**config.mk**
```make
export PLATFORM = ihp-sg13g2
export DESIGN_NAME = oven_cook_timer
export DESIGN_NICKNAME = d
export VERILOG_FILES = /design/src/rtl/oven_pkg.sv /design/src/rtl/oven_prescaler.sv /design/src/rtl/oven_cook_timer.sv
export SDC_FILE = /design/constraint.sdc
export NUM_CORES = 1
export LEC_CHECK = 0
export BUFFER_PORTS_ARGS = -buffer_cell sg13g2_buf_2
export CORE_MARGIN = 24
export CORE_UTILIZATION = 27
export DETAILED_ROUTE_END_ITERATION = 7
export SLEW_MARGIN = 20
export SYNTH_ARGS = -nofsm -noshare
export SYNTH_HDL_FRONTEND = slang
export SYNTH_HIERARCHICAL = 1
export SYNTH_SLANG_ARGS = --single-unit
```
**constraint.sdc**
```tcl
create_clock -name clk -period 2 [get_ports clk]
set_clock_uncertainty 0.1 [all_clocks]
set_input_delay 0.3 -clock clk [delete_from_list [all_inputs] [get_ports clk]]
set_output_delay 0.3 -clock clk [all_outputs]
set_load 0.01 [all_outputs]
```
**src/rtl/oven_pkg.sv**
```systemverilog
// Shared types and defaults for the oven cook timer: FSM state encoding,
// default cook durations and the selection-validity check.
package oven_pkg;

  typedef enum logic [2:0] {
    IDLE,
    ARMED,
    RUNNING,
    PAUSED,
    DONE
  } timer_state_t;

  localparam int DEF_T_SHORT = 30;
  localparam int DEF_T_MED   = 60;
  localparam int DEF_T_LONG  = 120;

  // A selection only counts when time_set is high and exactly one duration is picked.
  function automatic logic sel_valid(input logic time_set, input logic s30,
                                     input logic s60, input logic s120);
    return time_set && ({s30, s60, s120} inside {3'b100, 3'b010, 3'b001});
  endfunction

endpackage

```
**src/rtl/oven_prescaler.sv**
```systemverilog
// Divides clk down to one tick per counted second; the count holds while
// en is low so a paused countdown resumes mid-second.
module oven_prescaler #(
  parameter int TICKS_PER_SEC = 1
) (
  input  logic clk,
  input  logic reset,
  input  logic en,
  input  logic clr,
  output logic tick
);

  localparam int PW = (TICKS_PER_SEC > 1) ? $clog2(TICKS_PER_SEC) : 1;
  localparam logic [PW-1:0] LAST = PW'(TICKS_PER_SEC - 1);

  logic [PW-1:0] count;

  always_ff @(posedge clk) begin
    if (!reset) begin
      count <= '0;
    end else if (clr) begin
      count <= '0;
    end else if (en) begin
      if (count == LAST) count <= '0;
      else               count <= count + 1'b1;
    end
  end

  assign tick = en && (count == LAST);

endmodule

```
**src/rtl/oven_cook_timer.sv**
```systemverilog
// Cook-time countdown driven by ctrl_oven: latches the selected duration,
// counts down while running, freezes while held, and pulses timeout at zero.
module oven_cook_timer
  import oven_pkg::*;
#(
  parameter int TICKS_PER_SEC = 1,
  parameter int CNT_W         = 8,
  parameter int T_SHORT       = DEF_T_SHORT,
  parameter int T_MED         = DEF_T_MED,
  parameter int T_LONG        = DEF_T_LONG
) (
  input  logic             clk,
  input  logic             reset,
  input  logic             time_set,
  input  logic             s30,
  input  logic             s60,
  input  logic             s120,
  input  logic             start_count,
  input  logic             stop_count,
  output logic             timeout,
  output logic [CNT_W-1:0] remaining,
  output logic             running,
  output logic             paused
);

  timer_state_t     state;
  logic             go;
  logic             valid;
  logic             tick;
  logic             count_en;
  logic [CNT_W-1:0] load_val;

  assign valid    = sel_valid(time_set, s30, s60, s120);
  assign go       = start_count && !stop_count;
  assign count_en = go && ((state == RUNNING) || (state == PAUSED));

  always_comb begin
    load_val = CNT_W'(T_LONG);
    if (s30)      load_val = CNT_W'(T_SHORT);
    else if (s60) load_val = CNT_W'(T_MED);
  end

  oven_prescaler #(
    .TICKS_PER_SEC(TICKS_PER_SEC)
  ) u_prescaler (
    .clk  (clk),
    .reset(reset),
    .en   (count_en),
    .clr  (go && (state == ARMED)),
    .tick (tick)
  );

  // The resume edge out of PAUSED counts like a running edge, so paused
  // cycles add exactly one cycle each to the total cook latency.
  always_ff @(posedge clk) begin
    if (!reset) begin
      state     <= IDLE;
      remaining <= '0;
      timeout   <= 1'b0;
      running   <= 1'b0;
      paused    <= 1'b0;
    end else begin
      timeout <= 1'b0;
      case (state)
        IDLE: begin
          if (valid) begin
            state     <= ARMED;
            remaining <= load_val;
          end
        end
        ARMED: begin
          if (!time_set) begin
            state     <= IDLE;
            remaining <= '0;
          end else if (go) begin
            state   <= RUNNING;
            running <= 1'b1;
          end else if (valid) begin
            remaining <= load_val;
          end
        end
        RUNNING, PAUSED: begin
          if (!go) begin
            state   <= PAUSED;
            running <= 1'b0;
            paused  <= 1'b1;
          end else if (tick && (remaining == CNT_W'(1))) begin
            state     <= DONE;
            remaining <= '0;
            timeout   <= 1'b1;
            running   <= 1'b0;
            paused    <= 1'b0;
          end else begin
            if (tick && (remaining != '0)) remaining <= remaining - 1'b1;
            state   <= RUNNING;
            running <= 1'b1;
            paused  <= 1'b0;
          end
        end
        DONE: begin
          if (!start_count) begin
            state     <= IDLE;
            remaining <= '0;
          end
        end
        default: begin
          state     <= IDLE;
          remaining <= '0;
          running   <= 1'b0;
          paused    <= 1'b0;
        end
      endcase
    end
  end

endmodule
```
==> results_dict.tcl, run 1 <==
set metrics [dict create \
    status "finished clean" \
    drv_fanout 0 \
    rsz0062_at_grt "false" \
    drive_gt1_share_pct 14.53 \
    firstDrtPassIters 4 \
    netlist_area_sq_um 1863 \
    start_util_pct 28.27 \
    synth_area_leaders "dfrbpq_1 37%, o21ai_1 8.3%, nand2_1 5.1%" \
    ios 19 \
    min_period_ns 1.730 \
    htree_levels 1 \
    wl_mm 4.023 \
    dieArea_sq_um 17180 \
    p_sw_w 0.0001184 \
    avgViaCountPerCell 6.093 \
    ys_ff_latch 14 \
    post_drt_wl_per_cell_microns 23.39 \
    ys_seq_area_share_pct 36.81 \
    rr_worst_depth 10 \
    crit_chain "inv_1, nor2_2, nand2_1, inv_1, nand3b_1, a21o_1, a22oi_1, buf_1, and2_2, a21oi_1" \
    drv_slew 0 \
    cts_setup_buffers 0 \
    numPortBuffers 18 \
    slowest_stage "dfrbpq_1" \
    endpoint "remaining[7]" \
    num_antenna_cells 0 \
    r2r_slack_ns 0.27 \
    yosys_warnings 4 \
    sw_frac_of_total_pct 19.87 \
    rows 21 \
    synth.most_common_cell "o21ai_1" \
    r2r-start "state[1]" \
    r2r-end "remaining[7]" \
    area_growth_pct 15.29 \
    ant_nets 0 \
    cts_tree "built" \
    hold_violations 0 \
    grt_max_degree 9 \
    path_max_fanout 8 \
    internal-power_w 0.0004770 \
    ys_types 32 \
    hold_class "primary input to register" \
    fin_setup_tns_ns 0 \
    setup_violations 0 \
    max_clock_freq_mhz 578.2 \
    syn_inst 137 \
    clkTransAtPathRegs_ns 0.06 \
    final_util_pct 32.59 \
    clk_path_buf_depth 2 \
    drt_iter0_markers 150 \
    taps 0 \
    synth_flop_cell "dfrbpq_1" \
    ir_worst_vdd_uv 1122 \
    power.leakage_nw 278.9 \
    seqPwrFrac_pct 66.8 \
    worstSetupStartpointType "register" \
    synth_top_area_share_pct 36.81 \
    synth_top_cell_by_area "dfrbpq_1" \
    clkLatencyLatePin_ns 0.18 \
    fp.dieH_microns 131.1 \
    cp.arrival_ns 1.69 \
    crit_type "register to register" \
    antenna_found_initial 0 \
    crit_path_frequent_cell "inv_1" \
    worst_slew_pin_slew_ns 0.2681 \
    nFillCells 469 \
    power_density_nw_per_um2 277.3 \
    grt.total_usage_pct 3.290 \
    ctsResizeCount 0 \
    power.share.combinational_pct 13.2 \
    grt_pass1_vias 1090 \
    max_slew_margin_pct 89.31 \
    root_buffer "buf_4" \
    hold_buffers 0 \
    max-cap-violations 0 \
    endpoint_kind "register" \
    timing.critical_path.required_ns 1.96 \
    power.share.clock_pct 20.0 \
    cpPeakStageDelay_ns 0.25 \
    dp_hpwl_mm 3.284 \
    post-route-drc-count 0 \
    vias 1048 \
    core_area_sq_um 6592 \
    cts.sinks 14 \
    nets 182 \
    grt_overflow 0 \
    numCtsBuffers 3 \
    syn_area_per_cell_sq_um 13.60 \
    critical_path.startpoint "state[1]" \
    pre_cts_slack_ns 0.2761 \
    synth_common_cells "17 x o21ai_1, 14 x dfrbpq_1, 13 x nand2_1" \
    grt_pass1_wl_mm 6.508 \
    globalplace.congestion 0.4811 \
    setup_slack_ns 0.2703 \
    finalCritPeriodShare_pct 86.48 \
    die_w_microns 131.1 \
]
[through the flow]
| step | std cells | total power [W] | hold WS, ns | cell area, sq um |
|---|---|---|---|---|
| 2_1_floorplan | 150 | 0.0004544 | 0.1930 | 1958 |
| 3_3_place_gp | 169 | 0.0004810 | 0.2101 | 2105 |
| 3_5_place_dp | 169 | 0.0004816 | 0.2123 | 2105 |
| 4_1_cts | 172 | 0.0006003 | 0.1776 | 2148 |
| 5_1_grt | 172 | 0.0006236 | 0.1757 | 2148 |
| 6_report | 172 | 0.0005956 | 0.1864 | 2148 |
[power by group through the flow]
stage | combinational, W | clock [W] | sequential, W
after floorplan | 0.0000515 | 0 | 0.000403
after global placement | 0.0000775 | 0 | 0.000403
after detailed placement | 0.0000775 | 0 | 0.000404
after CTS | 0.0000781 | 0.000125 | 0.000398
after global routing | 0.0000887 | 0.000137 | 0.000398
final | 0.0000786 | 0.000119 | 0.000398
[kinds of logic (layout without fill, tap and decap cells)]
family / count (synthesis) / after routing / synth area share, %
xor gates and xnor gates: 3 / 3 / 2.337
DFF: 14 / 14 / 36.81
muxes: 1 / 1 / 0.9738
and+or+nand+nor: 64 / 64 / 32.23
buffers and inverters: 15 / 37 / 6.135
other: 1 / 14 / 0.3895
AOI/OAI and AO/OA: 39 / 39 / 21.12
[critical path, delay by kind of cell, from the launching register on]
kind | cells | cell delay, ns
simple gates | 4 | 0.56
flops | 1 | 0.25
buf+inv | 3 | 0.38
compound gates | 3 | 0.31
[per-layer routing]
layer / vias up / global-route usage [%] / routed length (microns)
Metal1: 552 / - / -
Metal2: 472 / 8.094 / 2061
Metal3: 24 / 5.270 / 1836
Metal4: 0 / 0.1327 / 125
Metal5: - / 0 / 0
[state kept, by name, summed over array words and instances (netlist names)]
name / flops
paused: 1
remaining: 8
running: 1
state: 3
timeout: 1
[placed cells by master (no fill, tap or decap)]
| cell type | instances |
|---|---|
| buf_2 | 18 |
| o21ai_1 | 17 |
| dfrbpq_1 | 14 |
| tiehi | 14 |
| nand2_1 | 13 |
| nor2_1 | 10 |
| inv_1 | 10 |
| a21oi_1 | 10 |
| nand2b_1 | 8 |
| a21o_1 | 6 |
| buf_1 | 6 |
| nor2b_1 | 5 |
| nand4_1 | 5 |
| nor3_1 | 5 |
| a22oi_1 | 4 |
| and2_1 | 3 |
| buf_4 | 3 |
| nor4_1 | 2 |
| nand3b_1 | 2 |
| xnor2_1 | 2 |
| or2_1 | 2 |
| or4_1 | 2 |
| a221oi_1 | 2 |
| and3_1 | 1 |
| nor2_2 | 1 |
| nor4_2 | 1 |
| mux2_1 | 1 |
| and2_2 | 1 |
| xor2_1 | 1 |
| nor3_2 | 1 |
| or3_1 | 1 |
| nand3_1 | 1 |
[how the worst min path moves through the flow]
stage	from	endpoint	slack [ns]	cells after the start
global route	reset	state[2]	0.18	2
detailed placement	remaining[7]	remaining[7]	0.21	2
finish	reset	state[2]	0.19	2
floorplan	remaining[7]	remaining[7]	0.19	2
CTS	reset	state[2]	0.18	2
global placement	remaining[7]	remaining[7]	0.21	2
[area by class of cell]
cell class	count	area [sq um]	share of cell area (%)
Timing Repair Buffer	24	206.8	9.628
Tie cell	14	101.6	4.730
Multi-Input combinational cell	107	1056	49.16
Inverter	10	54.43	2.534
Sequential cell	14	685.8	31.93
Clock buffer	3	43.55	2.027
No activity file was read; power rests on OpenSTA's default activity.
==> run 2: changes to the inputs <==
--- a/config.mk
+++ b/config.mk
@@ -6,9 +6,11 @@
 export NUM_CORES = 1
 export LEC_CHECK = 0
 export BUFFER_PORTS_ARGS = -buffer_cell sg13g2_buf_2
-export CORE_MARGIN = 24
-export CORE_UTILIZATION = 27
+export CORE_AREA = 24 24 87 90
 export DETAILED_ROUTE_END_ITERATION = 7
+export DIE_AREA = 0 0 111 114
+export PLACE_DENSITY = 0.7
+export RECOVER_POWER = 25
 export SLEW_MARGIN = 20
 export SYNTH_ARGS = -nofsm -noshare
 export SYNTH_HDL_FRONTEND = slang
==> constraint.sdc (replaced) <==
create_clock -name clk -period 2.2 [get_ports clk]
set_clock_uncertainty 0.1 [all_clocks]
set_input_delay 0.33 -clock clk [delete_from_list [all_inputs] [get_ports clk]]
set_output_delay 0.33 -clock clk [all_outputs]
set_load 0.01 [all_outputs]
==> results_dict.tcl, run 2 (synthesized netlist as in run 1, its figures left out) <==
set metrics [dict create \
    grt_overflow 0 \
    ios 19 \
    drive_gt1_share_pct 11.05 \
    ant_nets 0 \
    cpPeakStageDelay_ns 0.28 \
    root_buffer "buf_2" \
    post-route-drc-count 0 \
    post_drt_wl_per_cell_microns 22.74 \
    max-cap-violations 0 \
    taps 0 \
    htree_levels 1 \
    grt_max_degree 9 \
    final_common_cell "o21ai_1" \
    clkTransAtPathRegs_ns 0.09 \
    crit_type "register to register" \
    top_usage_layer "Metal2" \
    layout.cells.most_common_list "17 x o21ai_1, 16 x buf_2, 14 x dfrbpq_1, 14 x tiehi, 13 x nand2_1" \
    grt_use_metal3_pct 7.303 \
    ir_worst_vdd_uv 3240 \
    r2r-start "state[1]" \
    crit_chain "inv_1, nor2_1, nand2_1, inv_1, nand3b_1, a21o_1, a22oi_1, buf_1, and2_2, a21oi_1" \
    drv_fanout 0 \
    status "finished clean" \
    timing.critical_path.required_ns 2.16 \
    num_antenna_cells 0 \
    avgViaCountPerCell 6.349 \
    grt_pass1_vias 1113 \
    clkLatencyLatePin_ns 0.18 \
    worstSetupStartpointType "register" \
    hold_class "register to register" \
    cts_setup_buffers 0 \
    globalplace.congestion 0.5005 \
    fin_setup_tns_ns 0 \
    power_density_nw_per_um2 240.6 \
    nFillCells 223 \
    cp.arrival_ns 1.80 \
    die_w_microns 111 \
    fp.dieH_microns 114 \
    max_clock_freq_mhz 543.0 \
    endpoint "remaining[7]" \
    firstDrtPassIters 6 \
    start_util_pct 49.00 \
    wl_mm 3.911 \
    vias 1092 \
    grt.total_usage_pct 4.519 \
    stdcell_area_sq_um 2119 \
    min_period_ns 1.842 \
    critical_path.startpoint "state[1]" \
    drv_slew 0 \
    dp_hpwl_mm 3.155 \
    dieArea_sq_um 12650 \
    grt_use_metal2_pct 10.91 \
    top_register "remaining" \
    rows 16 \
    drt_iter0_markers 126 \
    grt_pass1_wl_mm 6.566 \
    seq_area_sq_um 685.8 \
    use_metal4_pct 0.3857 \
    largest_register_ffs 8 \
    setup_violations 0 \
    ctsResizeCount 0 \
    hold_violations 0 \
    clk_path_buf_depth 2 \
    max_slew_margin_pct 89.34 \
    fin_hold_ws_ns 0.2490 \
    endpoint_kind "register" \
    area_growth_pct 13.73 \
    power.leakage_nw 112.6 \
    worst_slew_pin_slew_ns 0.2672 \
    finalCritPeriodShare_pct 83.71 \
    r2r_slack_ns 0.36 \
    dp.cells 169 \
    numCtsBuffers 3 \
    core_area_sq_um 3803 \
    cts_tree "built" \
    crit_path_frequent_cell "inv_1" \
    rsz0062_at_grt "false" \
    slowest_stage "dfrbpq_1" \
    antenna_found_initial 0 \
    place_area_sq_um 2105 \
    cts.sinks 14 \
    fin_cells 172 \
    numPortBuffers 18 \
    rr_worst_depth 10 \
    multi_input_area_sq_um 1052 \
    hold_buffers 0 \
    largestRegisters "remaining x8, state x3" \
    r2r-end "remaining[7]" \
    nets 182 \
    path_max_fanout 8 \
]
==> run 2: cell type report <==
cell class / instances / share of cell area [%]
tie cells: 14 / 4.795
repair buffers: 24 / 9.332
clock buffers: 3 / 1.284
flip-flops and latches: 14 / 32.36
inverters: 10 / 2.568
multi-input cells: 107 / 49.66
==> run 2: how the worst min path moves through the flow <==
stage,from,to,cells after the start,slack [ns]
after detailed placement,remaining[7],remaining[7],2,0.23
after global placement,remaining[7],remaining[7],2,0.22
after CTS,reset,remaining[7],3,0.24
final,remaining[7],remaining[7],2,0.25
after floorplan,remaining[7],remaining[7],2,0.19
after global routing,reset,remaining[7],3,0.24
==> run 2: metal layers <==
layer / vias to the layer above / part of all wire (%) / routed length (microns)
Metal1: 550 / - / -
Metal2: 484 / 47 / 1856
Metal3: 56 / 46 / 1810
Metal4: 2 / 6.0 / 236
Metal5: - / 0.23 / 9
==> run 2: critical path, delay by kind of cell (launching register included) <==
family,cells,cell delay [ns]
simple gates,4,0.64
flops,1,0.28
buf+inv,3,0.38
compound gates,3,0.32
==> run 2: stage by stage <==
step / total power [W] / worst slack (ns) / util (%)
2_1_floorplan: 0.0004131 / 0.6770 / -
3_3_place_gp: 0.0004352 / 0.5366 / 55.34
3_5_place_dp: 0.0004366 / 0.4537 / 55.34
4_1_cts: 0.0005140 / 0.4711 / 56.06
5_1_grt: 0.0005323 / 0.1477 / 55.73
6_report: 0.0005098 / 0.3583 / 55.73
==> run 2: power by group <==
group / internal (W) / total, W / switching (W)
Combinational: 0.0000295 / 0.0000710 / 0.0000415
Sequential: 0.000350 / 0.000359 / 0.00000819
Clock: 0.0000276 / 0.0000801 / 0.0000524
==> run 3: changes to the inputs <==
==> constraint.sdc (replaced) <==
create_clock -name clk -period 1.8 [get_ports clk]
set_clock_uncertainty 0.1 [all_clocks]
set_input_delay 0.27 -clock clk [delete_from_list [all_inputs] [get_ports clk]]
set_output_delay 0.27 -clock clk [all_outputs]
set_load 0.01 [all_outputs]
==> results_dict.tcl, run 3 (synthesized netlist as in run 1, its figures left out) <==
set metrics [dict create \
    p_total_w 0.0006191 \
    status "finished clean" \
    clkTransAtPathRegs_ns 0.08 \
    fin_cells 176 \
    globalplace.congestion 0.5113 \
    numCtsBuffers 3 \
    final_common_cell "o21ai_1" \
    crit_type "register to register" \
    area_growth_pct 15.38 \
    dp.cells 170 \
    worst_slew_pin_slew_ns 0.2766 \
    setup_violations 0 \
    finalCritPeriodShare_pct 94.88 \
    die_w_microns 111 \
    fin_hold_ws_ns 0.1495 \
    dp_hpwl_mm 3.153 \
    largestRegisters "remaining x8, state x3" \
    power_density_nw_per_um2 288.0 \
    grt_pass1_wl_mm 6.163 \
    min_period_ns 1.708 \
    hold_class "primary input to register" \
    max-cap-violations 0 \
    ios 19 \
    clk_path_buf_depth 2 \
    drv_fanout 0 \
    cts_tree "built" \
    grt_overflow 0 \
    root_buffer "buf_2" \
    nFillCells 229 \
    nets 186 \
    cts.sinks 14 \
    drive_gt1_share_pct 10.80 \
    final_util_pct 56.54 \
    grt.total_usage_pct 4.322 \
    endpoint_kind "register" \
    hold_violations 0 \
    htree_levels 1 \
    largest_register_ffs 8 \
    antenna_found_initial 0 \
    grt_pass1_vias 1046 \
    layout.cells.most_common_list "17 x o21ai_1, 16 x buf_1, 15 x buf_2" \
    max_slew_margin_pct 88.97 \
    firstDrtPassIters 4 \
    rows 16 \
    r2r_slack_ns 0.09 \
    ir_worst_vdd_uv 1903 \
    path_max_fanout 7 \
    wl_mm 3.858 \
    vias 1060 \
    grt_max_degree 9 \
    post-route-drc-count 0 \
    timing.critical_path.required_ns 1.76 \
    taps 0 \
    worstSetupStartpointType "register" \
    core_area_sq_um 3803 \
    post_drt_wl_per_cell_microns 21.92 \
    num_antenna_cells 0 \
    max_clock_freq_mhz 585.6 \
    start_util_pct 49.00 \
    fp.dieH_microns 114 \
    clkLatencyLatePin_ns 0.18 \
    power.leakage_nw 108.2 \
    cp.arrival_ns 1.66 \
    ant_nets 0 \
    drv_slew 0 \
    dieArea_sq_um 12650 \
    avgViaCountPerCell 6.023 \
    numPortBuffers 18 \
    top_register "remaining" \
    drt_iter0_markers 93 \
]
-- run 3: area by class of cell --
cell class | instances | area [sq um] | share of cell area [%]
clock buffers | 3 | 27.22 | 1.266
inverters | 10 | 54.43 | 2.532
multi-input cells | 107 | 1056 | 49.11
flip-flops and latches | 14 | 685.8 | 31.90
tie cells | 14 | 101.6 | 4.726
repair buffers | 28 | 225.0 | 10.46
-- run 3: final timing paths --
path                     start            to  cells after the start
setup / recovery      state[1]  remaining[7]                     10
hold / removal           reset      state[2]                      2
hold reg to reg   remaining[7]  remaining[7]                      2
setup reg to reg      state[1]  remaining[7]                     10
-- run 3: per-layer routing --
metal   vias up  wire (microns)  track usage [%]
Metal1      555               -                -
Metal2      483            1897            10.41
Metal3       22            1851            7.275
Metal4        0             108                0
Metal5        -               0                0
-- run 3: metrics by stage --
step | TNS, ns | cell area (sq um) | worst slack (ns)
2_1_floorplan | 0 | 1958 | 0.2770
3_3_place_gp | 0 | 2112 | 0.1826
3_5_place_dp | 0 | 2112 | 0.07914
4_1_cts | 0 | 2139 | 0.1086
5_1_grt | -0.002787 | 2150 | -0.002787
6_report | 0 | 2150 | 0.09221
-- run 3: what timing repair did --
| action | in CTS | in global routing |
|---|---|---|
| setup buffers | 0 | 3 |
| resized for setup | 0 | 0 |
| endpoints found under the setup margin | 0 | 5 |
| hold buffers | 0 | 0 |
-- run 3: report_power, final --
group / switching [W] / internal (W) / total [W]
registers: 0.00000951 / 0.000429 / 0.000438
logic: 0.0000508 / 0.0000357 / 0.0000866
clock network: 0.0000604 / 0.0000336 / 0.0000941
-- run 3: critical path: stages, from the launching register on --
cell	delay, ns
dfrbpq_1	0.21
inv_1	0.09
nor2_2	0.12
nand2_1	0.11
inv_1	0.08
nand3b_1	0.19
a21o_1	0.16
a22oi_1	0.13
buf_1	0.17
and2_2	0.15
a21oi_1	0.06
